==> src/rtl/muldiv_pkg.sv <==
// Shared encodings and constants for the iterative multiply/divide unit.
package muldiv_pkg;

  localparam int unsigned DEF_WIDTH = 32;
  localparam int unsigned DEF_CNT_W = 5;

  localparam logic [31:0] DIV0_QUOT = 32'hFFFF_FFFF;

  typedef enum logic [1:0] {
    OP_MULT  = 2'b00,
    OP_MULTU = 2'b01,
    OP_DIV   = 2'b10,
    OP_DIVU  = 2'b11
  } op_e;

  typedef enum logic [1:0] {
    IDLE = 2'b00,
    RUN  = 2'b01,
    FIX  = 2'b10
  } state_e;

endpackage

==> src/rtl/muldiv_step.sv <==
// One iteration of shift-add multiply or restoring shift-subtract divide.
module muldiv_step
  import muldiv_pkg::*;
#(
  parameter int unsigned WIDTH = DEF_WIDTH
) (
  input  logic [2*WIDTH-1:0] acc,
  input  logic [WIDTH-1:0]   operand,
  input  logic               div_mode,
  output logic [2*WIDTH-1:0] acc_next,
  output logic               q_bit
);

  logic [WIDTH:0]   sum;
  logic [WIDTH:0]   rem_sh;
  logic [WIDTH-1:0] diff;

  always_comb begin
    sum      = {1'b0, acc[2*WIDTH-1:WIDTH]} + (acc[0] ? {1'b0, operand} : '0);
    // Partial remainder after the left shift needs one extra bit of headroom.
    rem_sh   = acc[2*WIDTH-1:WIDTH-1];
    diff     = rem_sh[WIDTH-1:0] - operand;
    q_bit    = 1'b0;
    acc_next = '0;
    if (div_mode) begin
      q_bit    = (rem_sh >= {1'b0, operand});
      acc_next = {(q_bit ? diff : rem_sh[WIDTH-1:0]), acc[WIDTH-2:0], 1'b0};
    end else begin
      acc_next = {sum, acc[WIDTH-1:1]};
    end
  end

endmodule

==> src/rtl/muldiv_unit.sv <==
// MIPS MULT/MULTU/DIV/DIVU sequencer owning HI/LO; 33-cycle latency per op.
module muldiv_unit
  import muldiv_pkg::*;
#(
  parameter int unsigned WIDTH = DEF_WIDTH,
  parameter int unsigned CNT_W = DEF_CNT_W
) (
  input  logic             clk,
  input  logic             reset,
  input  logic             start,
  input  logic [1:0]       op,
  input  logic [WIDTH-1:0] A,
  input  logic [WIDTH-1:0] B,
  input  logic             flush,
  input  logic             wr_hi,
  input  logic             wr_lo,
  input  logic [WIDTH-1:0] wdata,
  output logic             busy,
  output logic             done,
  output logic [WIDTH-1:0] hi,
  output logic [WIDTH-1:0] lo
);

  state_e             state_q, state_d;
  logic [CNT_W-1:0]   cnt_q, cnt_d;
  logic [2*WIDTH-1:0] acc_q, acc_d;
  logic [WIDTH-1:0]   opnd_q, opnd_d;
  logic [WIDTH-1:0]   a_raw_q, a_raw_d;
  logic               div_q, div_d;
  logic               sa_q, sa_d;
  logic               sb_q, sb_d;
  logic               div0_q, div0_d;
  logic               busy_q, busy_d;
  logic               done_q, done_d;
  logic [WIDTH-1:0]   hi_q, hi_d;
  logic [WIDTH-1:0]   lo_q, lo_d;

  logic               is_signed;
  logic               is_div;
  logic [WIDTH-1:0]   abs_a;
  logic [WIDTH-1:0]   abs_b;
  logic [2*WIDTH-1:0] step_acc;
  logic               step_q;
  logic [2*WIDTH-1:0] prod_fix;

  muldiv_step #(.WIDTH(WIDTH)) u_step (
    .acc      (acc_q),
    .operand  (opnd_q),
    .div_mode (div_q),
    .acc_next (step_acc),
    .q_bit    (step_q)
  );

  always_comb begin
    is_signed = (op == OP_MULT) || (op == OP_DIV);
    is_div    = (op == OP_DIV) || (op == OP_DIVU);
    abs_a     = (is_signed && A[WIDTH-1]) ? -A : A;
    abs_b     = (is_signed && B[WIDTH-1]) ? -B : B;
    prod_fix  = (sa_q ^ sb_q) ? -acc_q : acc_q;
  end

  // Next-state, datapath and HI/LO update.
  always_comb begin
    state_d = state_q;
    cnt_d   = cnt_q;
    acc_d   = acc_q;
    opnd_d  = opnd_q;
    a_raw_d = a_raw_q;
    div_d   = div_q;
    sa_d    = sa_q;
    sb_d    = sb_q;
    div0_d  = div0_q;
    busy_d  = busy_q;
    done_d  = 1'b0;
    hi_d    = hi_q;
    lo_d    = lo_q;

    case (state_q)
      IDLE: begin
        if (start) begin
          if (!flush) begin
            a_raw_d = A;
            div_d   = is_div;
            sa_d    = is_signed & A[WIDTH-1];
            sb_d    = is_signed & B[WIDTH-1];
            div0_d  = (B == '0);
            acc_d   = is_div ? {{WIDTH{1'b0}}, abs_a} : {{WIDTH{1'b0}}, abs_b};
            opnd_d  = is_div ? abs_b : abs_a;
            cnt_d   = '0;
            busy_d  = 1'b1;
            state_d = RUN;
          end
        end else begin
          if (wr_hi) hi_d = wdata;
          if (wr_lo) lo_d = wdata;
        end
      end
      RUN: begin
        if (flush) begin
          busy_d  = 1'b0;
          state_d = IDLE;
        end else begin
          acc_d = {step_acc[2*WIDTH-1:1], step_acc[0] | step_q};
          cnt_d = cnt_q + CNT_W'(1);
          if (cnt_q == CNT_W'(WIDTH - 1)) state_d = FIX;
        end
      end
      FIX: begin
        busy_d  = 1'b0;
        state_d = IDLE;
        if (!flush) begin
          done_d = 1'b1;
          if (!div_q) begin
            {hi_d, lo_d} = prod_fix;
          end else if (div0_q) begin
            hi_d = a_raw_q;
            lo_d = WIDTH'(DIV0_QUOT);
          end else begin
            lo_d = (sa_q ^ sb_q) ? -acc_q[WIDTH-1:0] : acc_q[WIDTH-1:0];
            hi_d = sa_q ? -acc_q[2*WIDTH-1:WIDTH] : acc_q[2*WIDTH-1:WIDTH];
          end
        end
      end
      default: begin
        busy_d  = 1'b0;
        state_d = IDLE;
      end
    endcase
  end

  always_ff @(posedge clk) begin
    if (reset) begin
      state_q <= IDLE;
      cnt_q   <= '0;
      acc_q   <= '0;
      opnd_q  <= '0;
      a_raw_q <= '0;
      div_q   <= 1'b0;
      sa_q    <= 1'b0;
      sb_q    <= 1'b0;
      div0_q  <= 1'b0;
      busy_q  <= 1'b0;
      done_q  <= 1'b0;
      hi_q    <= '0;
      lo_q    <= '0;
    end else begin
      state_q <= state_d;
      cnt_q   <= cnt_d;
      acc_q   <= acc_d;
      opnd_q  <= opnd_d;
      a_raw_q <= a_raw_d;
      div_q   <= div_d;
      sa_q    <= sa_d;
      sb_q    <= sb_d;
      div0_q  <= div0_d;
      busy_q  <= busy_d;
      done_q  <= done_d;
      hi_q    <= hi_d;
      lo_q    <= lo_d;
    end
  end

  assign busy = busy_q;
  assign done = done_q;
  assign hi   = hi_q;
  assign lo   = lo_q;

endmodule

==> config.mk <==
export PLATFORM = ihp-sg13g2
export DESIGN_NAME = muldiv_unit
export DESIGN_NICKNAME = d
export VERILOG_FILES = /design/src/rtl/muldiv_pkg.sv /design/src/rtl/muldiv_step.sv /design/src/rtl/muldiv_unit.sv
export SDC_FILE = /design/constraint.sdc
export NUM_CORES = 1
export LEC_CHECK = 0
export BUFFER_PORTS_ARGS = -buffer_cell sg13g2_buf_2
export CELL_PAD_IN_SITES_DETAIL_PLACEMENT = 0
export CELL_PAD_IN_SITES_GLOBAL_PLACEMENT = 2
export CORE_UTILIZATION = 42
export DETAILED_ROUTE_END_ITERATION = 10
export HOLD_SLACK_MARGIN = 0.08
export PLACE_DENSITY = 0.85
export REMOVE_ABC_BUFFERS = 1
export SLEW_MARGIN = 40
export SYNTH_ARGS = -nofsm -noshare
export SYNTH_HDL_FRONTEND = slang
export SYNTH_HIERARCHICAL = 1
export SYNTH_SLANG_ARGS = --single-unit
==> constraint.sdc <==
create_clock -name clk -period 8.05 [get_ports clk]
set_input_delay 1.61 -clock clk [delete_from_list [all_inputs] [get_ports clk]]
set_output_delay 1.61 -clock clk [all_outputs]
set_load 0.01 [all_outputs]
# Word-level counts from Yosys, hierarchy flattened
# Cells that the tools add are included.
[word_totals]
elab_cells = 99
inputBits = 104
register_bits = 205
[op_classes]
n_lt_le_gt_ge = 1
reduce_logical = 16
eq_ne = 14
n_mux = 41
bitwise_logic = 6
n_addsub = 8
[ops]
columns = ["op", "count"]
rows = [
  ["$mux 32", 18],
  ["$mux 64", 5],
  ["$neg 32->32", 4],
  ["$pmux 32 s2", 2],
  ["$pmux 64 s2", 1],
  ["$neg 64->64", 1],
  ["$add 32x33->33", 1],
  ["$ge 33x32->1", 1],
  ["$logic_not 32->1", 1],
  ["$sub 32x32->32", 1],
  ["$ne 2x2->1 const B", 8],
  ["$mux 5", 3],
  ["$reduce_and 4->1", 3],
  ["$pmux 5 s2", 1],
  ["$reduce_and 3->1", 3],
  ["$mux 2", 4],
  ["$eq 2x2->1 const B", 3],
  ["$add 5x1->5 const B", 1],
  ["$eq 5x5->1 const B", 1],
  ["$mux 1", 5],
  ["$logic_not 2->1", 2],
  ["$pmux 2 s2", 1],
  ["$reduce_bool 2->1", 2],
  ["$ne 3x3->1 const B", 1],
  ["9 further kinds", 13],
]

# Longest topological paths before layout
# Gate-level depths: netlist (run 1).
[logic_depth]
word_depth = 8
mapped_depth = 24
mapped_depth_nobuf = 19

# Hierarchy
# Netlist (run 1), hierarchy kept.
[modules_own_cells]
columns = ["module", "n_inst", "seq_area_each_um2", "cells_each", "area_per_inst_um2"]
rows = [
  ["muldiv_unit", 1, 10042.7, 2126, 28460.0],
  ["muldiv_step", 1, 0.0, 1002, 10187.1],
]

# Least setup slack after synthesis (run 1)
# Ideal clock, no wire load.
[synth_path]
kind = "register to register"
from = "register acc_q[36]"
to = "register acc_q[60]"
arrival_ns = 2.786
period_less_slack_ns = 2.905
t_required_ns = 7.931
path_stages_with_launch = 21
slack_ns = 5.145
path_buffers = 2
path_cell_list = "dfrbpq_1 -> buf_8 -> nor2b_2 -> a21oi_1 -> a221oi_1 -> nand2_1 -> a22oi_1 -> a221oi_1 -> nor4_2 -> nor4_1 -> or4_1 -> a221oi_1 -> o21ai_1 -> buf_2 -> a21oi_2 -> a221oi_1 -> nor4_1 -> mux2_1 -> or3_1 -> a22oi_1 -> inv_1"
[synth_via]
elab_chain_cells = 5
word_cells_on_any_way = 7
cone_classes = "add/sub (2); order compare (1); mux (4)"
[synth_rtl]
columns = ["item", "line", "text"]
rows = [
  ["start, declared", "muldiv_unit.sv:26", "logic [2*WIDTH-1:0] acc_q, acc_d;"],
  ["start signal, assigned", "muldiv_unit.sv:135", "acc_q <= '0;"],
  ["start signal, assigned", "muldiv_unit.sv:149", "acc_q <= acc_d;"],
  ["$sub 32x32->32 / $ge 33x32->1 (equally long branches)", "muldiv_step.sv:22, muldiv_step.sv:26", ""],
  ["$mux 32", "muldiv_step.sv:27", "acc_next = {(q_bit ? diff : rem_sh[WIDTH-1:0]), acc[WIDTH-2:0], 1'b0};"],
  ["$mux 64 (*)", "muldiv_step.sv:25", "if (div_mode) begin"],
  ["net step_acc[60]", "muldiv_unit.sv:42", "logic [2*WIDTH-1:0] step_acc;"],
  ["$mux 64 (*)", "muldiv_unit.sv:99", "if (flush) begin"],
  ["$pmux 64 s2 (*)", "muldiv_unit.sv:78", "case (state_q)"],
]
# Mark *: on every way through the listed nets, which the timed path passes. The rest lies on a longest branch. The select of a mux whose other input is x is not followed.
# A chain may end at the register's enable or synchronous reset.

# Worst setup path in the final report (run 1)
[layout_path]
from = "register opnd_q[6]"
to = "register acc_q[45]"
[layout_via]
elab_chain_cells = 5
word_cells_on_any_way = 8
cone_classes = "add/sub (2); order compare (1); mux (5)"
[layout_rtl]
columns = ["item", "line", "text"]
rows = [
  ["start, declared", "muldiv_unit.sv:27", "logic [WIDTH-1:0] opnd_q, opnd_d;"],
  ["start signal, assigned", "muldiv_unit.sv:150", "opnd_q <= opnd_d;"],
  ["$mux 32 (tied with other cells)", "muldiv_step.sv:19", "sum = {1'b0, acc[2*WIDTH-1:WIDTH]} + (acc[0] ? {1'b0, operand} : '0);"],
  ["$add 32x33->33 / $mux 32 (equally long branches)", "muldiv_step.sv:19, muldiv_step.sv:27", ""],
  ["$mux 64 (*)", "muldiv_step.sv:25", ""],
  ["net step_acc[45]", "muldiv_unit.sv:42", ""],
  ["$mux 64 (*)", "muldiv_unit.sv:99", ""],
  ["$pmux 64 s2 (*)", "muldiv_unit.sv:78", ""],
]
# Marked as above.

==> results of run 1 <==
## layer usage
layer	GRT usage (%)	vias to the layer above	part of all wire, %
Metal2	33.1	11500	47
Metal1	-	11500	-
Metal4	0.972	51	7.2
Metal3	23.1	1263	45
Metal5	0.296	-	0.71
## critical path: stages, from the launching register on
cell and delay, ps:
dfrbpq_1 180, buf_1 130, buf_1 150, inv_1 90, a21oi_1 80, a221oi_1 240, nand2_1 150, a221oi_1 240
o21ai_1 180, a221oi_1 350, nor4_1 160, nor3_1 200, o21ai_1 210, nand4_1 100, a21o_1 120, nand4_1 160
buf_1 190, buf_1 160, buf_1 170, buf_1 150, a221oi_1 200, xnor2_1 130, a21oi_1 90, a22oi_1 90
inv_1 40
## power by group through the flow
stage / clock network [mW] / registers [mW] / logic, mW
after floorplan: 0 / 1.49 / 0.270
after global placement: 0 / 1.48 / 0.474
after detailed placement: 0 / 1.49 / 0.478
after CTS: 0.950 / 1.47 / 0.481
after global routing: 0.989 / 1.48 / 0.534
final: 0.950 / 1.48 / 0.492
## stage by stage
| stage | hold WS [ps] | instances | instance area (sq um) | total power, mW | utilization, % |
|---|---|---|---|---|---|
| 6_report | 292 | 3444 | 41900 | 2.92 | 46.4 |
| 4_1_cts | 291 | 3444 | 41900 | 2.90 | 46.4 |
| 3_3_place_gp | 285 | 3410 | 40400 | 1.96 | 44.7 |
| 3_5_place_dp | 285 | 3410 | 40400 | 1.96 | 44.7 |
| 5_1_grt | 306 | 3444 | 41900 | 3.00 | 46.4 |
| 2_1_floorplan | 269 | 2915 | 36500 | 1.76 | - |
## cell type report
| class | instances | share of cell area (%) |
|---|---|---|
| clock buffer | 34 | 3.63 |
| inverter | 148 | 1.93 |
| tie | 205 | 3.55 |
| timing repair buffer | 495 | 9.30 |
| multi-input combinational | 2357 | 57.7 |
| sequential | 205 | 23.9 |
## final timing paths
path / from / to / slack (ps) / cells past startpoint
worst max register to register: opnd_q[6]$_SDFFE_PP0P_ / acc_q[45]$_SDFFE_PP0P_ / 3970 / 24
worst min register to register: lo[16]$_SDFFE_PP0P_ / lo[16]$_SDFFE_PP0P_ / 290 / 2
worst max-delay path: opnd_q[6]$_SDFFE_PP0P_ / acc_q[45]$_SDFFE_PP0P_ / 3970 / 24
worst min-delay path: lo[16]$_SDFFE_PP0P_ / lo[16]$_SDFFE_PP0P_ / 290 / 2
## registers in the layout (all words and copies together) (netlist names)
name,flops
cnt_q,5
lo,32
acc_q,64
div_q,1
sa_q,1
hi,32
opnd_q,32
busy,1
state_q,2
div0_q,1
sb_q,1
done,1
a_raw_q,32
## cell families after synthesis
logic type,after synthesis,share of synthesized area [%]
xor+xnor,195,7.32
buf+inv,565,11.4
flops,205,26.0
other cells,1,0.0188
mux,82,3.85
simple gates,1283,30.2
compound gates,797,21.2
## cells in the mapped netlist
library cell | number | share of area [%]
inv_2 | 1 | 0.019
or3_1 | 29 | 0.95
buf_2 | 92 | 2.2
tiehi | 1 | 0.019
a21o_2 | 1 | 0.038
nand3_1 | 112 | 2.6
buf_4 | 17 | 0.64
nand2b_1 | 63 | 1.5
and2_1 | 49 | 1.2
nand2b_2 | 2 | 0.075
nand3b_1 | 16 | 0.53
dfrbpq_1 | 205 | 26
or4_1 | 29 | 1.1
xor2_1 | 43 | 1.6
a22oi_1 | 84 | 2.4
nor3_2 | 4 | 0.17
buf_8 | 18 | 1.1
nor4_1 | 77 | 2.2
o21ai_1 | 252 | 5.9
nor3_1 | 136 | 3.2
a221oi_1 | 116 | 4.4
nand2_1 | 313 | 5.9
nor2b_1 | 46 | 1.1
a21o_1 | 46 | 1.5
and3_1 | 27 | 0.89
nor2b_2 | 1 | 0.033
a21oi_1 | 294 | 6.9
a21oi_2 | 4 | 0.15
and4_1 | 21 | 0.79
mux2_1 | 82 | 3.8
nor2_1 | 249 | 4.7
nor2_2 | 2 | 0.056
or2_1 | 35 | 0.82
nor4_2 | 17 | 0.96
xnor2_1 | 152 | 5.7
nand4_1 | 55 | 1.5
inv_1 | 147 | 2.1
buf_1 | 290 | 5.4
==> results.md, run 1 <==
* Startpoint types: flop
* Crit path capture type: flop
* Clock Power Share at 32.6%
* Synth warnings at 4
* Worst slack, placed at 4060 ps
* Peak VDD IR at 0.00369 V
* CTS tree: done
* Avg WL per Cell at 37.0 microns
* Setup CP Type: reg2reg
* Status: completed
* Most frequent cells in the layout: buf_1, nand2_1, a21oi_1
* Reg clk slew, reported paths at 30 ps
* Count of cell types in the netlist at 38
* Initial antenna violation count at 0
* Metal3 Wirelength at 57800 microns
* Detail Route Antenna Nets at 0
* Global-route wire length before repair at 183000 microns
* Later-pin clock latency in the skew report at 270 ps
* Root Driver: buf_16
* # Post-CTS Setup Buffers at 0
* Antenna cell count at 0
* Multi-input logic area at 24200 sq um
* Post-DR vias/cell at a little over 7
* Fmax at 0.245 GHz
* Post-CTS Hold Buffers at 0
* Slew @ Worst Pin at between 700 and 800 ps
* Hold Crit Class: reg2reg
* Cell Pwr Density at 69.6 nW/um^2
* Starting Density at a little over two fifths
* Slew HR at 68.3%
* Die H at 338 microns
* Core area at roughly 90000 sq um
* Share of cells above drive strength 1 at 6.82%
* Sequential share of power at 50.6%
* Initial DRC Count at 2035
* # IOs at between 150 and 200
* Mean post-synth cell area at 12.4 sq um
* DRC Markers at 0
* FF+latch area at 10000 sq um
* Pins over their fanout limit at 0
* Tapcells at 0
* Worst Path Required at 8200 ps
* Sequential area share after synthesis at about 26%
* Fin. max-slew vios at 0
* Largest net degree at the start of global routing at 9
* PnR worst setup slack at 3970 ps
* Crit path DAT at 4230 ps
* Drt total wl at ~130000 microns
* Fin crit period at 4080 ps
* DP HPWL at 106000 microns
* Total track usage at between 10% and 20%
* RSZ-0062 raised after global routing: false
* CTS H-Tree Depth at 2
* Worst Path Max Fanout at 8
* Post-Syn Area at 38700 sq um
* WL Metal4 at 9210 microns
* Routed vias at 24.3k
* Drt pass-1 iters at 5
* Input/output buffers at 169
* Max Buffers Root-to-Sink at 3
* Commonest non-fill, non-tap cell in the layout: buf_1
* Fin Setup TNS at 0 ps
* P_sw at 0.702 mW
* Metal2 WL at 59400 microns
* Final Skew at 6.64 ps
* Fill cells at 5755
* Site Rows at 79
* Max Cap Viol at 0
* Final hold violation count at 0
* FF+latch count, synth at 205
* Die area at around 110000 sq um
* Leak Pwr at 3160 nW
* Final #Nets at 3547
* Syn Inst Count at 3128
* Internal power at around 2.2 mW
* Post-cts sizing count at 0
* Number of global-route vias before repair at 23.1k
* CTS Sinks at between 200 and 250
* Tcrit/Tclk final at 50.7%
* GP Congestion at ~0.55
* TritonCTS Buffers at 31
* Sw frac at 24.1%
* Setup violators final at 0
* GRT overflow at 0
* Synth-to-Final Area Change at 8.51%
* Logic pwr share at approximately 17%
* Die span in x at around 340 microns
(Power assumes the default switching activity.)
==> run 2, diff against run 1 <==
Settings changed: CORE_UTILIZATION 42 to 35, PLACE_DENSITY 0.85 to 0.75.
Clock period 8.05 ns to 3.5 ns, I/O delays scaled along.
==> run 2 against run 1 <==
Critical path depth down 1. Cell area up 0.99%. Clock-buffer cell count stayed put. Power is 130% higher. Sequential power grew 130%. Flip-flop and latch count is the same. Via count decreased by 1.7%. Setup slack got worse by 3800 ps. First-iteration DRC count shrank 12%. Maximum frequency is 21% higher. Worst hold slack worse by 1.8 ps. Register-to-register slack got worse by 3800 ps. Critical path type unchanged. Largest power group unchanged.
==> results.md, run 2 (synthesis results as in run 1) <==
* Reg clk slew, reported paths at 30 ps (about the same)
* Starting Density at 35.4% (was 42.7%)
* Post-layout util at 38.8% (was 46.4%)
* Leak Pwr at 4280 nW (was 3160 nW)
* Root Driver: buf_16 (unchanged)
* Peak VDD IR at 0.00470 V (was 0.00369 V)
* Setup violators final at 0 (unchanged)
* Non-Filler Instances at 3483 (was 3444)
* Core area at 109000 sq um (was 90400 sq um)
* Post-DR vias/cell at 6.86 (was 7.05)
* Final hold violation count at 0 (unchanged)
* Die H at 367 microns (was 338 microns)
* Later-pin clock latency in the skew report at 280 ps (was 270 ps)
* Status: completed (unchanged)
* Most frequent cells in the layout: buf_1, nand2_1, a21oi_1 (unchanged)
* Max incr delay on CP at 330 ps (was 350 ps)
* Final Skew at 13.6 ps (was 6.64 ps)
* DP HPWL at 108000 microns (was 106000 microns)
* Commonest non-fill, non-tap cell in the layout: buf_1 (unchanged)
* Worst Path Required at 3650 ps (was 8200 ps)
* Highest metal used: Metal5 (unchanged)
* Crit-path slowest cell: a221oi_1 (unchanged)
* Pins over their fanout limit at 0 (unchanged)
* Fill cells at 7261 (was 5755)
* Crit path DAT at 3510 ps (was 4230 ps)
* TritonCTS Buffers at 31 (unchanged)
* Antenna cell count at 0 (unchanged)
* Logic pwr share at 17.1% (was 16.9%)
* Largest Register: acc_q (unchanged)
* GRT overflow at 0 (unchanged)
* WL Metal4 at 7060 microns (was 9210 microns)
* Cell Pwr Density at 159 nW/um^2 (was 69.6 nW/um^2)
* Global-route wire length before repair at 187000 microns (was 183000 microns)
* Metal3 Wirelength at 63100 microns (was 57800 microns)
* Site Rows at 87 (was 79)
* Fin. max-slew vios at 0 (unchanged)
* Avg WL per Cell at 37.4 microns (was 37.0 microns)
* Sequential share of power at 50.3% (was 50.6%)
* Tapcells at 0 (unchanged)
* CTS tree: done (unchanged)
* GP Congestion at 0.542 (was 0.549)
* Reg-to-reg critical path startpoint: opnd_q[4]$_SDFFE_PP0P_ (was opnd_q[6]$_SDFFE_PP0P_)
* Total track usage at 12.1% (was 14.1%)
* Drt total wl at 130000 microns (was 127000 microns)
* Largest net degree at the start of global routing at 9 (unchanged)
* Startpoint types: flop (unchanged)
* Tcrit/Tclk final at 96.0% (was 50.7%)
* Post-CTS Hold Buffers at 0 (unchanged)
* CP Cell Sequence: nand2b_2, nor2_1, a221oi_1, buf_2, o21ai_1, a22oi_1, a221oi_1, nor4_2, nor4_1, nor3_1, o21ai_1, buf_2, nand4_1, a21o_1, nand4_1, buf_4, buf_1, a21oi_2, buf_2, and4_1, a221oi_1, a22oi_1, inv_1 (was buf_1, buf_1, inv_1, a21oi_1, a221oi_1, nand2_1, a221oi_1, o21ai_1, a221oi_1, nor4_1, nor3_1, o21ai_1, nand4_1, a21o_1, nand4_1, buf_1, buf_1, buf_1, buf_1, a221oi_1, xnor2_1, a21oi_1, a22oi_1, inv_1)
* Slew @ Worst Pin at 669 ps (was 794 ps)
* Clock Power Share at 32.6% (about the same)
* Setup CP Type: reg2reg (unchanged)
* Detail Route Antenna Nets at 0 (unchanged)
* Max Cap Viol at 0 (unchanged)
* Input/output buffers at 169 (unchanged)
* Initial antenna violation count at 0 (unchanged)
* CTS H-Tree Depth at 2 (unchanged)
* Crit path capture type: flop (unchanged)
* Hold Crit Class: reg2reg (unchanged)
* Delay-heaviest family, CP: compound AO/OA/AOI/OAI gates (unchanged)
* Final #Nets at 3586 (was 3547)
* Number of global-route vias before repair at 23.5k (was 23.1k)
* Setup crit start: opnd_q[4]$_SDFFE_PP0P_ (was opnd_q[6]$_SDFFE_PP0P_)
* Post-Place Cells at 3434 (was 3410)
* Worst Path Max Fanout at 8 (unchanged)
* FF+latch area at 10000 sq um (about the same)
* # IOs at 170 (unchanged)
* Share of cells above drive strength 1 at 7.44% (was 6.82%)
* Die area at 135000 sq um (was 114000 sq um)
* Internal power at 5.11 mW (was 2.21 mW)
* Fin Hold WS at 290 ps (was 292 ps)
* Synth-to-Final Area Change at 9.58% (was 8.51%)
* Fmax at 0.298 GHz (was 0.245 GHz)
* Routed vias at 23.9k (was 24.3k)
* Multi-input logic area at 24200 sq um (about the same)
* Metal2 WL at 59700 microns (was 59400 microns)
* P_sw at 1.64 mW (was 0.702 mW)
* Hold path startpoint: hi[16]$_SDFFE_PP0P_ (was lo[16]$_SDFFE_PP0P_)
* Initial DRC Count at 1796 (was 2035)
* Buffers plus inverters on the worst setup path at 6 (was 8)
* Fin Setup TNS at 0 ps (unchanged)
* CTS Sinks at 205 (unchanged)
* Drt pass-1 iters at 5 (unchanged)
* Die span in x at 367 microns (was 338 microns)
* Max Buffers Root-to-Sink at 3 (unchanged)
* DRC Markers at 0 (unchanged)
* Slew HR at 73.3% (was 68.3%)
* Max reg flops at 64 (unchanged)
* Fin crit period at 3360 ps (was 4080 ps)
* Sw frac at 24.3% (was 24.1%)
## run 2: final cells by class
type	count	share of cell area, %
clock buffers	34	3.59
inverters	148	1.91
multi-input cells	2357	57.2
flip-flops and latches	205	23.7
tie cells	205	3.51
repair buffers	534	10.1
## run 2: per-stage QoR
step | area, sq um | worst slack, ps | total power [mW]
global route | 42400 | -59.1 | 6.98
detailed placement | 40700 | -63.6 | 4.54
finish | 42400 | 141 | 6.75
global placement | 40700 | 8.08 | 4.53
CTS | 42200 | 97.8 | 6.73
floorplan | 36500 | -271 | 4.04
## run 2: worst paths after layout
| check | endpoint | slack [ps] | depth (start not counted) |
|---|---|---|---|
| worst max-delay path | acc_q[61]$_SDFFE_PP0P_ | 140 | 23 |
| worst min-delay path | hi[16]$_SDFFE_PP0P_ | 290 | 2 |
| worst max register to register | acc_q[61]$_SDFFE_PP0P_ | 140 | 23 |
| worst min register to register | hi[16]$_SDFFE_PP0P_ | 290 | 2 |
## run 2: metal layers
layer   global-route usage (%)  vias up
Metal4                   0.676       31
Metal1                       -    11500
Metal5                  0.0301        -
Metal3                    21.2     1020
Metal2                    27.1    11300
## run 2: repair_timing
item | in CTS | in global routing
resized for setup | 0 | 8
pin swaps | 1 | 13
endpoints found under the setup margin | 23 | 32
setup buffers | 2 | 13
gates cloned | 0 | 0
## run 2: worst register-to-register path, stage delays in order, from the launching register on
cell	delay, ps
dfrbpq_1	270
nand2b_2	130
nor2_1	110
a221oi_1	110
buf_2	110
o21ai_1	150
a22oi_1	130
a221oi_1	330
nor4_2	150
nor4_1	230
nor3_1	130
o21ai_1	100
buf_2	120
nand4_1	130
a21o_1	150
nand4_1	70
buf_4	130
buf_1	90
a21oi_2	90
buf_2	130
and4_1	100
a221oi_1	110
a22oi_1	120
inv_1	50
## run 2: power groups by stage
stage / Clock, mW / Sequential (mW) / Combinational (mW)
floorplan: 0 / 3.42 / 0.620
global placement: 0 / 3.42 / 1.11
detailed placement: 0 / 3.42 / 1.12
CTS: 2.21 / 3.39 / 1.12
global route: 2.32 / 3.41 / 1.26
finish: 2.20 / 3.39 / 1.16
==> run 3, diff against run 2 <==
Settings changed: BUFFER_PORTS_ARGS -buffer_cell sg13g2_buf_2 to -buffer_cell sg13g2_buf_1.
==> run 3 against run 2 <==
Non-clock buffer count grew 11. Clock skew shrank 4.9 ps. Combinational power shrank 3%. Largest cell class unchanged. Register-to-register slack is essentially flat. Die area is the same. Core utilization shrank 0.24 points. Critical endpoint is now acc_q[60]$_SDFFE_PP0P_. Maximum frequency is essentially flat. Cell count grew 0.32%. Via count shrank 0.73%. Clock-buffer cell count is the same. Power shrank 0.74%.
==> results.md, run 3 (synthesis results as in run 1) <==
* CTS Sinks at 205 (unchanged)
* Fill cells at 7295 (was 7261)
* Number of global-route vias before repair at 23.6k (was 23.5k)
* Pins over their fanout limit at 0 (unchanged)
* PnR worst setup slack at 144 ps (was 141 ps)
* Post-DR vias/cell at 6.79 (was 6.86)
* Max reg flops at 64 (unchanged)
* Slew @ Worst Pin at 646 ps (was 669 ps)
* Sequential share of power at 50.6% (was 50.3%)
* CP Cell Sequence: nor2b_2, a21oi_1, a221oi_1, buf_2, o21ai_1, a221oi_1, o21ai_1, a221oi_1, buf_2, nor4_1, or4_1, a221oi_1, o21ai_1, buf_2, a21oi_2, a221oi_1, nor4_1, mux2_1, or3_1, a22oi_1, inv_1 (was nand2b_2, nor2_1, a221oi_1, buf_2, o21ai_1, a22oi_1, a221oi_1, nor4_2, nor4_1, nor3_1, o21ai_1, buf_2, nand4_1, a21o_1, nand4_1, buf_4, buf_1, a21oi_2, buf_2, and4_1, a221oi_1, a22oi_1, inv_1)
* TritonCTS Buffers at 31 (unchanged)
* Startpoint types: flop (unchanged)
* P_sw at 1.62 mW (was 1.64 mW)
* Highest metal used: Metal5 (unchanged)
* CTS H-Tree Depth at 2 (unchanged)
* Worst slack, placed at 36.4 ps (was -63.6 ps)
* Logic pwr share at 16.8% (was 17.1%)
* Setup violators final at 0 (unchanged)
* Core area at 109000 sq um (unchanged)
* Leak Pwr at 4290 nW (was 4280 nW)
* Setup crit start: acc_q[36]$_SDFFE_PP0P_ (was opnd_q[4]$_SDFFE_PP0P_)
* Die area at 135000 sq um (unchanged)
* Setup CP Type: reg2reg (unchanged)
* Sw frac at 24.1% (was 24.3%)
* Final hold violation count at 0 (unchanged)
* Site Rows at 87 (unchanged)
* Metal3 Wirelength at 61600 microns (was 63100 microns)
* Internal power at 5.08 mW (was 5.11 mW)
* Peak VDD IR at 0.00542 V (was 0.00470 V)
* Crit-path slowest cell: a221oi_1 (unchanged)
* Antenna cell count at 0 (unchanged)
* # IOs at 170 (unchanged)
* DRC Markers at 0 (unchanged)
* Die H at 367 microns (unchanged)
* Initial DRC Count at 1596 (was 1796)
* Detail Route Antenna Nets at 0 (unchanged)
* End point of the critical path: acc_q[60]$_SDFFE_PP0P_ (was acc_q[61]$_SDFFE_PP0P_)
* Largest Register: acc_q (unchanged)
* RR Endpoint: acc_q[60]$_SDFFE_PP0P_ (was acc_q[61]$_SDFFE_PP0P_)
* Commonest non-fill, non-tap cell in the layout: buf_1 (unchanged)
* Most frequent cells in the layout: buf_1, nand2_1, a21oi_1 (unchanged)
* Levels on crit path at 21 (was 23)
* Crit path DAT at 3510 ps (about the same)
* Synth-to-Final Area Change at 8.91% (was 9.58%)
* Fin crit period at 3360 ps (about the same)
* Drt total wl at 130000 microns (about the same)
* Final #Nets at 3597 (was 3586)
* Crit path capture type: flop (unchanged)
* Routed vias at 23.7k (was 23.9k)
* Worst R2R Path Depth at 21 (was 23)
* Delay-heaviest family, CP: compound AO/OA/AOI/OAI gates (unchanged)
* Initial antenna violation count at 0 (unchanged)
* Max Cap Viol at 0 (unchanged)
* Most common cell on crit path: a221oi_1
* Largest net degree at the start of global routing at 9 (unchanged)
* Max Buffers Root-to-Sink at 3 (unchanged)
* GP Congestion at 0.563 (was 0.542)
* Fin. max-slew vios at 0 (unchanged)
* Later-pin clock latency in the skew report at 270 ps (was 280 ps)
* Root Driver: buf_16 (unchanged)
* Share of cells above drive strength 1 at 2.63% (was 7.44%)
* GRT overflow at 0 (unchanged)
* Max incr delay on CP at 250 ps (was 330 ps)
* Final Skew at 8.71 ps (was 13.6 ps)
* Hold Crit Class: reg2reg (unchanged)
* Die span in x at 367 microns (unchanged)
* Metal2 WL at 59300 microns (was 59700 microns)
* Worst Path Required at 3660 ps (was 3650 ps)
* Avg WL per Cell at 37.1 microns (was 37.4 microns)
* Cell Pwr Density at 159 nW/um^2 (about the same)
* Reg-to-reg critical path startpoint: acc_q[36]$_SDFFE_PP0P_ (was opnd_q[4]$_SDFFE_PP0P_)
* Slew HR at 74.2% (was 73.3%)
* R2R Setup Slk at 140 ps (about the same)
* Tapcells at 0 (unchanged)
* Total Power at 6.70 mW (was 6.75 mW)
* DP HPWL at 108000 microns (about the same)
* Status: completed (unchanged)
* Total track usage at 12.2% (was 12.1%)
* Global-route wire length before repair at 187000 microns (about the same)
* Input/output buffers at 169 (unchanged)
* Worst Path Max Fanout at 6 (was 8)
* CTS tree: done (unchanged)
* Clock Power Share at 32.6% (about the same)
* Fmax at 0.298 GHz (about the same)
* WL Metal4 at 7590 microns (was 7060 microns)
* Buffers plus inverters on the worst setup path at 4 (was 6)
* Reg clk slew, reported paths at 30 ps (about the same)
* Starting Density at 35.4% (unchanged)
* Tcrit/Tclk final at 95.9% (was 96.0%)
* Drt pass-1 iters at 5 (unchanged)
==> run 3: cell types whose count changed in the layout (fill, tap and decap cells not counted) <==
cell	previous run	this run
nor4_2	20	19
buf_2	182	18
buf_8	4	2
buf_1	346	523
nor4_1	74	75
==> run 3: final cells by class <==
class,instances,area [sq um],area share (%)
multi-input cells,2357,24200,57.5
repair buffers,545,4030,9.57
tie cells,205,1490,3.53
inverters,148,809,1.92
clock buffers,34,1520,3.61
flip-flops and latches,205,10000,23.9
==> run 3: routing by layer <==
layer / track usage [%] / vias up
Metal4: 0.914 / 55
Metal5: 0.338 / -
Metal1: - / 11600
Metal3: 20.7 / 979
Metal2: 27.2 / 11100
==> run 3: worst min path at each step <==
stage,start,to,slack (ps),cells past startpoint
after global placement,opnd_q[15]$_SDFFE_PP0P_,opnd_q[15]$_SDFFE_PP0P_,280,2
final,opnd_q[15]$_SDFFE_PP0P_,opnd_q[15]$_SDFFE_PP0P_,290,2
after floorplan,a_raw_q[4]$_SDFFE_PP0P_,a_raw_q[4]$_SDFFE_PP0P_,270,2
after CTS,opnd_q[15]$_SDFFE_PP0P_,opnd_q[15]$_SDFFE_PP0P_,290,2
after global routing,opnd_q[15]$_SDFFE_PP0P_,opnd_q[15]$_SDFFE_PP0P_,310,2
after detailed placement,lo[11]$_SDFFE_PP0P_,lo[11]$_SDFFE_PP0P_,280,2
==> run 3: power by group through the flow <==
| stage | Sequential, mW | Combinational [mW] | Clock (mW) |
|---|---|---|---|
| 3_3_place_gp | 3.42 | 1.09 | 0 |
| 6_report | 3.39 | 1.12 | 2.19 |
| 3_5_place_dp | 3.42 | 1.10 | 0 |
| 4_1_cts | 3.39 | 1.10 | 2.20 |
| 5_1_grt | 3.40 | 1.23 | 2.30 |
| 2_1_floorplan | 3.42 | 0.620 | 0 |
==> run 3: through the flow <==
stage	instances	hold slack (ps)	TNS, ps	util, %	instance area [sq um]
floorplan	2915	269	-6210	-	36500
global placement	3443	275	0	37.0	40400
detailed placement	3443	282	0	37.0	40400
CTS	3477	293	0	38.4	41900
global route	3494	314	-425	38.6	42100
finish	3494	285	0	38.6	42100
==> run 3: what timing repair did <==
item / in CTS / in global routing
setup buffers: 0 / 17
hold endpoints to repair: 0 / 0
hold buffers: 0 / 0
endpoints found under the setup margin: 0 / 33
gates resized for setup: 0 / 7
==> run 3: worst reg2reg max path: stages, from the launching register on <==
cell and delay (ps):
dfrbpq_1 220, nor2b_2 150, a21oi_1 80, a221oi_1 160, buf_2 130, o21ai_1 100
a221oi_1 250, o21ai_1 180, a221oi_1 180, buf_2 130, nor4_1 60, or4_1 250
a221oi_1 230, o21ai_1 120, buf_2 120, a21oi_2 110, a221oi_1 110, nor4_1 210
mux2_1 200, or3_1 150, a22oi_1 80, inv_1 40
